--- config.mk ---
export PLATFORM = ihp-sg13g2
export DESIGN_NAME = trainer_exec
export DESIGN_NICKNAME = d
export VERILOG_FILES = /design/src/rtl/trainer_exec.sv
export SDC_FILE = /design/constraint.sdc
export NUM_CORES = 1
export LEC_CHECK = 0
export ABC_AREA = 1
export BUFFER_PORTS_ARGS = -buffer_cell sg13g2_buf_2
export CELL_PAD_IN_SITES_DETAIL_PLACEMENT = 1
export CELL_PAD_IN_SITES_GLOBAL_PLACEMENT = 1
export CORE_AREA = 35 35 189 192
export CTS_BUF_LIST = sg13g2_buf_16
export CTS_CLUSTER_SIZE = 5
export DETAILED_ROUTE_END_ITERATION = 10
export DIE_AREA = 0 0 224 227
export GPL_ROUTABILITY_DRIVEN = 0
export HOLD_SLACK_MARGIN = 0.1
export PLACE_DENSITY = 0.7
export SKIP_CTS_REPAIR_TIMING = 1
export SLEW_MARGIN = 30
export SYNTH_ARGS = -nofsm -noshare
export SYNTH_HDL_FRONTEND = slang
export SYNTH_SLANG_ARGS = --single-unit
--- constraint.sdc ---
create_clock -name clk -period 2.4 [get_ports clk]
set_clock_uncertainty 0.2 [all_clocks]
set_input_delay 0.12 -clock clk [delete_from_list [all_inputs] [get_ports clk]]
set_output_delay 0.12 -clock clk [all_outputs]
set_load 0.01 [all_outputs]
--- src/rtl/trainer_exec.sv ---
// Single-step instruction executor: debounced button latches a DIP instruction, runs it on a 4x8 register file.
// Optional TRAINER_EXEC_TRAP_EN: reserved opcodes trap (error=1, led=0xEE) until reset.
module trainer_exec #(
    parameter int unsigned DEBOUNCE_CYCLES = 16
) (
    input  logic       clk,
    input  logic       rst,
    input  logic [7:0] trainer_dip,
    input  logic       activate_button,
    output logic [7:0] led,
    output logic       busy,
    output logic       carry,
    output logic       error
);

    localparam int unsigned CNT_W = 20;
    localparam logic [CNT_W-1:0] DB_LIMIT = CNT_W'(DEBOUNCE_CYCLES);

    localparam logic [3:0] OP_NOP = 4'h0;
    localparam logic [3:0] OP_ADD = 4'h1;
    localparam logic [3:0] OP_SUB = 4'h2;
    localparam logic [3:0] OP_AND = 4'h3;
    localparam logic [3:0] OP_OR  = 4'h4;
    localparam logic [3:0] OP_XOR = 4'h5;
    localparam logic [3:0] OP_MOV = 4'h6;
    localparam logic [3:0] OP_INC = 4'h7;
    localparam logic [3:0] OP_DEC = 4'h8;
    localparam logic [3:0] OP_SHL = 4'h9;
    localparam logic [3:0] OP_SHR = 4'hA;

    typedef enum logic [1:0] {IDLE, EXEC, HOLD} state_t;

    state_t           state, state_nxt;
    logic             sync1, sync2, stable, stable_q;
    logic [CNT_W-1:0] db_cnt;
    logic             press;
    logic [7:0]       ir, ir_nxt;
    logic [7:0]       regs [4];
    logic [7:0]       rd_val, rs_val;
    logic [8:0]       sum9;
    logic             wr_en;
    logic [7:0]       wr_val;
    logic [7:0]       led_nxt;
    logic             carry_nxt, error_nxt, busy_nxt;

    // Synchronizer and debouncer: level must persist DEBOUNCE_CYCLES before acceptance.
    always_ff @(posedge clk) begin
        if (rst) begin
            sync1    <= 1'b0;
            sync2    <= 1'b0;
            stable   <= 1'b0;
            stable_q <= 1'b0;
            db_cnt   <= '0;
        end else begin
            sync1    <= activate_button;
            sync2    <= sync1;
            stable_q <= stable;
            if (sync2 == stable) begin
                db_cnt <= '0;
            end else if (db_cnt == DB_LIMIT) begin
                stable <= sync2;
                db_cnt <= '0;
            end else begin
                db_cnt <= db_cnt + CNT_W'(1);
            end
        end
    end

    assign press  = stable & ~stable_q;
    assign rd_val = regs[ir[3:2]];
    assign rs_val = regs[ir[1:0]];

    // State, instruction, register file and registered outputs.
    always_ff @(posedge clk) begin
        if (rst) begin
            state <= IDLE;
            ir    <= 8'h00;
            led   <= 8'h00;
            busy  <= 1'b0;
            carry <= 1'b0;
            error <= 1'b0;
            for (int i = 0; i < 4; i++) begin
                regs[i] <= 8'(i);
            end
        end else begin
            state <= state_nxt;
            ir    <= ir_nxt;
            led   <= led_nxt;
            busy  <= busy_nxt;
            carry <= carry_nxt;
            error <= error_nxt;
            if (wr_en) begin
                regs[ir[3:2]] <= wr_val;
            end
        end
    end

    // Next-state and execute logic; rd == rs reads the pre-write value.
    always_comb begin
        state_nxt = state;
        ir_nxt    = ir;
        led_nxt   = led;
        carry_nxt = carry;
        error_nxt = error;
        wr_en     = 1'b0;
        wr_val    = rd_val;
        sum9      = 9'd0;
        case (state)
            IDLE: begin
                if (press) begin
                    ir_nxt    = trainer_dip;
                    state_nxt = EXEC;
                end
            end
            EXEC: begin
                state_nxt = HOLD;
                led_nxt   = rd_val;
                case (ir[7:4])
                    OP_NOP: ;
                    OP_ADD: begin
                        sum9      = {1'b0, rd_val} + {1'b0, rs_val};
                        wr_en     = 1'b1;
                        wr_val    = sum9[7:0];
                        carry_nxt = sum9[8];
                    end
                    OP_SUB: begin
                        sum9      = {1'b0, rd_val} - {1'b0, rs_val};
                        wr_en     = 1'b1;
                        wr_val    = sum9[7:0];
                        carry_nxt = sum9[8];
                    end
                    OP_AND: begin
                        wr_en     = 1'b1;
                        wr_val    = rd_val & rs_val;
                        carry_nxt = 1'b0;
                    end
                    OP_OR: begin
                        wr_en     = 1'b1;
                        wr_val    = rd_val | rs_val;
                        carry_nxt = 1'b0;
                    end
                    OP_XOR: begin
                        wr_en     = 1'b1;
                        wr_val    = rd_val ^ rs_val;
                        carry_nxt = 1'b0;
                    end
                    OP_MOV: begin
                        wr_en  = 1'b1;
                        wr_val = rs_val;
                    end
                    OP_INC: begin
                        sum9      = {1'b0, rd_val} + 9'd1;
                        wr_en     = 1'b1;
                        wr_val    = sum9[7:0];
                        carry_nxt = sum9[8];
                    end
                    OP_DEC: begin
                        sum9      = {1'b0, rd_val} - 9'd1;
                        wr_en     = 1'b1;
                        wr_val    = sum9[7:0];
                        carry_nxt = sum9[8];
                    end
                    OP_SHL: begin
                        wr_en     = 1'b1;
                        wr_val    = {rd_val[6:0], 1'b0};
                        carry_nxt = rd_val[7];
                    end
                    OP_SHR: begin
                        wr_en     = 1'b1;
                        wr_val    = {1'b0, rd_val[7:1]};
                        carry_nxt = rd_val[0];
                    end
                    default: begin
`ifdef TRAINER_EXEC_TRAP_EN
                        error_nxt = 1'b1;
                        led_nxt   = 8'hEE;
`endif
                    end
                endcase
                if (wr_en) begin
                    led_nxt = wr_val;
                end
            end
            HOLD: begin
                // A trapped executor parks here until reset.
                if (!stable && !error) begin
                    state_nxt = IDLE;
                end
            end
            default: state_nxt = IDLE;
        endcase
        busy_nxt = (state_nxt != IDLE);
    end

endmodule

# Yosys cells after proc, flatten, opt, wreduce, memory -nomap -nowiden
# Memories as Yosys holds them, arrays and structs flattened. A register that Yosys moved wholly into a read port is not among the register bits.
# Cells that the tools add are included.
dict set report word_totals {
  out_inout_bits 11
  word_cells 68
  mem_bits_rw 32
  memories 1
  in_bits 11
  regBits 44
}
dict set report classes {
  addsub 5
  eq_ne 14
  bitwise 6
  reduce_logical 10
  n_mux 22
}
# memory words word_bits rd rd_ports_with_merged_regs wr line
set mem_list {}
lappend mem_list {regs 4 8 2 2 4 38} ;# logic [7:0] regs [4];
# operator n
set ops {}
lappend ops {{$pmux 8 s10} 1}
lappend ops {{$mux 8} 3}
lappend ops {{$add 20x1->20 const B} 1}
lappend ops {{$eq 20x5->1 const B} 1}
lappend ops {{$eq 4x3->1 const B} 4}
lappend ops {{$mux 2} 7}
lappend ops {{$eq 4x4->1 const B} 3}
lappend ops {{$reduce_or 10->1} 1}
lappend ops {{$add 8x1->9 const B} 1}
lappend ops {{$add 8x8->9} 1}
lappend ops {{$mux 1} 9}
lappend ops {{$sub 8x1->9 const B} 1}
lappend ops {{$sub 8x8->9} 1}
lappend ops {{$and 8x8->8} 1}
lappend ops {{$eq 4x2->1 const B} 2}
lappend ops {{$or 8x8->8} 1}
lappend ops {{$reduce_or 8->1} 1}
lappend ops {{$xor 8x8->8} 1}
lappend ops {{$pmux 1 s7} 1}
lappend ops {{$reduce_bool 7->1} 1}
lappend ops {{$pmux 2 s3} 1}
lappend ops {{$reduce_and 2->1} 3}
lappend ops {{$reduce_or 3->1} 2}
lappend ops {{$eq 4x1->1 const B} 1}
lappend ops {{other kinds (7)} 8}

# Logic depth before layout (Yosys ltp)
dict set report logic_depth {
  word_depth 10
  ltp_mapped 23
  mapped_depth_nobuf 22
}

# Worst setup path after synthesis
# No wires, ideal clock.
dict set report synth_timing {
  path_kind {reg-to-reg}
  start {register (tool-made name)}
  end {memory regs[3][7]}
  stages_incl_launch_ff 23
  setup_ns 0.120
  slack_ns 0.575
  n_path_buf 3
  synth_period_minus_slack_ns 1.825
  t_required_ns 2.080
  arrival_time_ns 1.506
  cell_sequence {dfrbpq_1 > buf_8 > buf_8 > a21oi_2 > o21ai_1 > and2_1 > buf_4 > inv_4 > nor2_2 > inv_2 > nor2_1 > inv_1 > nor2_2 > inv_2 > nor2_2 > nand2_1 > nor2_1 > nand2b_1 > nand2_2 > a21oi_2 > nand2_2 > nand2_1 > nand2_1}
}
# element line
set synth_rtl {}
lappend synth_rtl {{to (decl)} 38}

==> impl_summary.txt <==
----------------------------------------------------
[Status]
  Outcome ... complete, but fails checks
  Failing checks ... max-fanout violations

[Timing]
  Pins over their fanout limit ... 1
  Final hold slack ... 87.2 ps
  RSZ-0062 raised after global routing ... no
  Slew @ Worst Pin ... 445 ps
  Highest achievable clock rate ... 457 MHz
  Final Hold Vio Count ... 0
  Crit share post-route ... 0.911
  Normalized max-slew margin ... 0.822
  Period minus WS final ... 2190 ps
  Total setup violations reported at the end of the flow ... 0
  Max Transition Viols Final ... 0

[Synthesis]
  Synthesized instance count ... 706
  Register bit total from synthesis ... 80
  Synthesized area divided by synthesized cell count ... 13.2 µm²
  Syn. warnings ... 1
  Sequential area share after synthesis ... 0.419
  Cell variety after synth ... 36
  Post-Synthesis Cell Area ... 0.00935 mm²
  Primary flip-flop cell chosen by synthesis mapping ... sg13g2_dfrbpq_1

[Clock tree]
  CTS tree ... done
  Clock-pin slew of the registers on the worst-case setup and hold paths ... 20 ps
  Insertion delay of the later-clocked pin in the worst-skew pair ... 220 ps
  Total clock buffers created by CTS ... 17
  Maximum buffer depth of the clock tree ... 2
  Library cell used as clock root buffer ... sg13g2_buf_16
  Clk sink count ... 80
  H-tree levels ... 4

[Routing]
  Wire length on Metal4 ... 363 µm
  Iteration-0 DRC Markers ... 190
  Via count ... 4,897
  Remaining DRCs ... 0
  Number of iterations in the first detailed-routing pass ... 4
  Routed Metal2 length ... 11.7 mm
  ANT nets after route ... 0
  Via density per instance ... 5.67
  Routed wire length on Metal3 ... 9.45 mm
  Average wire per standard cell ... 24.9 µm
  Total wire length ... 21.5 mm

[Layout]
  Net count reported at finish ... 876
  Most frequent cells in the layout ... sg13g2_nand2_1 (105), sg13g2_inv_1 (83), sg13g2_tiehi (80), sg13g2_dfrbpq_1 (77), sg13g2_o21ai_1 (74)
  Share of layout cells above drive strength 1 ... 0.144
  Share of the core filled with cells in the final layout ... 0.484
  Post-layout instance count excluding filler cells ... 863
  Commonest non-fill, non-tap cell in the layout ... sg13g2_nand2_1
  Count of antenna diodes in the layout ... 0
  Area of all placed cells without fillers ... 0.0112 mm²
  Area growth from synthesis to final layout ... 20.2%

[Floorplanning]
  CORE AREA ... 0.0232 mm²
  Die outline width ... 224 µm
  Number of standard-cell rows in the floorplan ... 40
  Overall die area ... 0.0508 mm²
  Well-Tap Cells ... 0
  Starting utilization of the core area ... 0.403
  Vertical extent of the die ... 227 µm
  I/O pins ... 22

[Worst hold path]
  Path type of the worst min-delay path ... flop to flop

[GRT]
  Initial antenna violation count ... 0
  Via count of the first global-routing pass ... 5,202
  Overall routing resource usage ... 0.0564
  Wire length of the first global-routing pass ... 33.8 mm
  Total overflow reported by the global router ... 0
  Largest net degree at the start of global routing ... 17

[Placement]
  Number of buffers added on ports ... 20
  DPL Wire Length ... 17.3 mm
  Cell Count Post-Placement ... 826
  Placed instance area ... 0.0101 mm²

[Worst setup path]
  CP arrival ... 2070 ps
  Crit path kind ... flop to flop
  Required time at the endpoint of the critical path ... 2290 ps
  Worst path slowest cell ... sg13g2_dfrbpq_1
  Worst-path fanout max ... 8
  Type of element launching the critical path ... flop
  Endpoint kind of the worst setup timing path ... flop
  Largest stage delay on the critical path ... 230 ps
  Worst path cell trace ... buf_1, buf_1, a21oi_1, o21ai_1, nand2_2, inv_2, nand2b_1, nand2_1, inv_1, a221oi_1, and3_1, nand3_1, inv_1, o21ai_1

[Power and ir drop]
  Cell area power density ... 294 mW/mm²
  Sum of internal, switching and leakage power ... 3.30 mW
  Peak supply drop ... 8.24 mV
  Leakage power total ... 717 nW

[Job]
  Max-cap check violation count ... 0

----------------------------------------------------
sequential cells by signal, indices dropped and copies added, names as in the netlist, named ones only:
signal,cells
led,8
sync2,1
db_cnt,20
sync1,1
state,2
stable_q,1
busy,1
ir,8
carry,1
regs,32
stable,1
where the power goes:
group / total, mW / internal, mW / switching [mW]
sequential: 1.80 / 1.80 / 0.000565
clock: 1.45 / 1.02 / 0.427
combinational: 0.0530 / 0.0198 / 0.0331
cell usage after synthesis (10+ instances only):
cell type | count | share of area
sg13g2_nor2_1 | 65 | 0.050
sg13g2_inv_2 | 10 | 0.0078
sg13g2_nor2_2 | 10 | 0.012
sg13g2_a21oi_1 | 58 | 0.056
sg13g2_inv_1 | 83 | 0.048
sg13g2_nor3_1 | 35 | 0.034
sg13g2_nand2_2 | 34 | 0.040
sg13g2_o21ai_1 | 74 | 0.072
sg13g2_buf_1 | 11 | 0.0085
sg13g2_nand3_1 | 38 | 0.037
sg13g2_a22oi_1 | 16 | 0.019
sg13g2_nand2_1 | 111 | 0.086
sg13g2_dfrbpq_1 | 80 | 0.42
through the flow:
step | TNS [ps] | setup WS, ps
after CTS | -7.31 | -7.31
final | 0 | 213
after global placement | 0 | 127
after detailed placement | 0 | 5.77
after global routing | 0 | 6.28
after floorplan | 0 | 575
final cells by class:
cell class	instances	area [µm²]
clock buffers	17	771
fillers	1708	12000
inverters	98	593
multi-input cells	506	4600
flip-flops and latches	80	3920
tie cells	81	588
repair buffers	81	769
critical path: cells and delay by family (launching register included):
family	cells	cell delay, ps
simple gates	5	650
buf+inv	5	590
compound gates	4	380
flops	1	230
worst paths after layout:
check | start | to | slack, ps | depth (start not counted)
setup / recovery | flop | regs[1][6] | 210 | 14
hold / removal | ir[0] | ir[0] | 90 | 2
setup reg to reg | flop | regs[1][6] | 210 | 14
hold reg to reg | ir[0] | ir[0] | 90 | 2
metal layers:
metal,up-vias,global-route usage,share of wire
Metal1,2627,-,-
Metal2,2207,0.139,0.54
Metal3,63,0.0916,0.44
Metal4,0,0,0.017
Metal5,-,0,0
cells by family after synthesis:
family                    count (synthesis)  share of synthesized area
buffers and inverters                   118                     0.0922
xor gates and xnor gates                  3                    0.00466
and+or+nand+nor                         341                      0.315
AOI/OAI and AO/OA                       162                      0.167
DFF                                      80                      0.419
other                                     2                    0.00155
No activity file was read; power rests on OpenSTA's default activity.
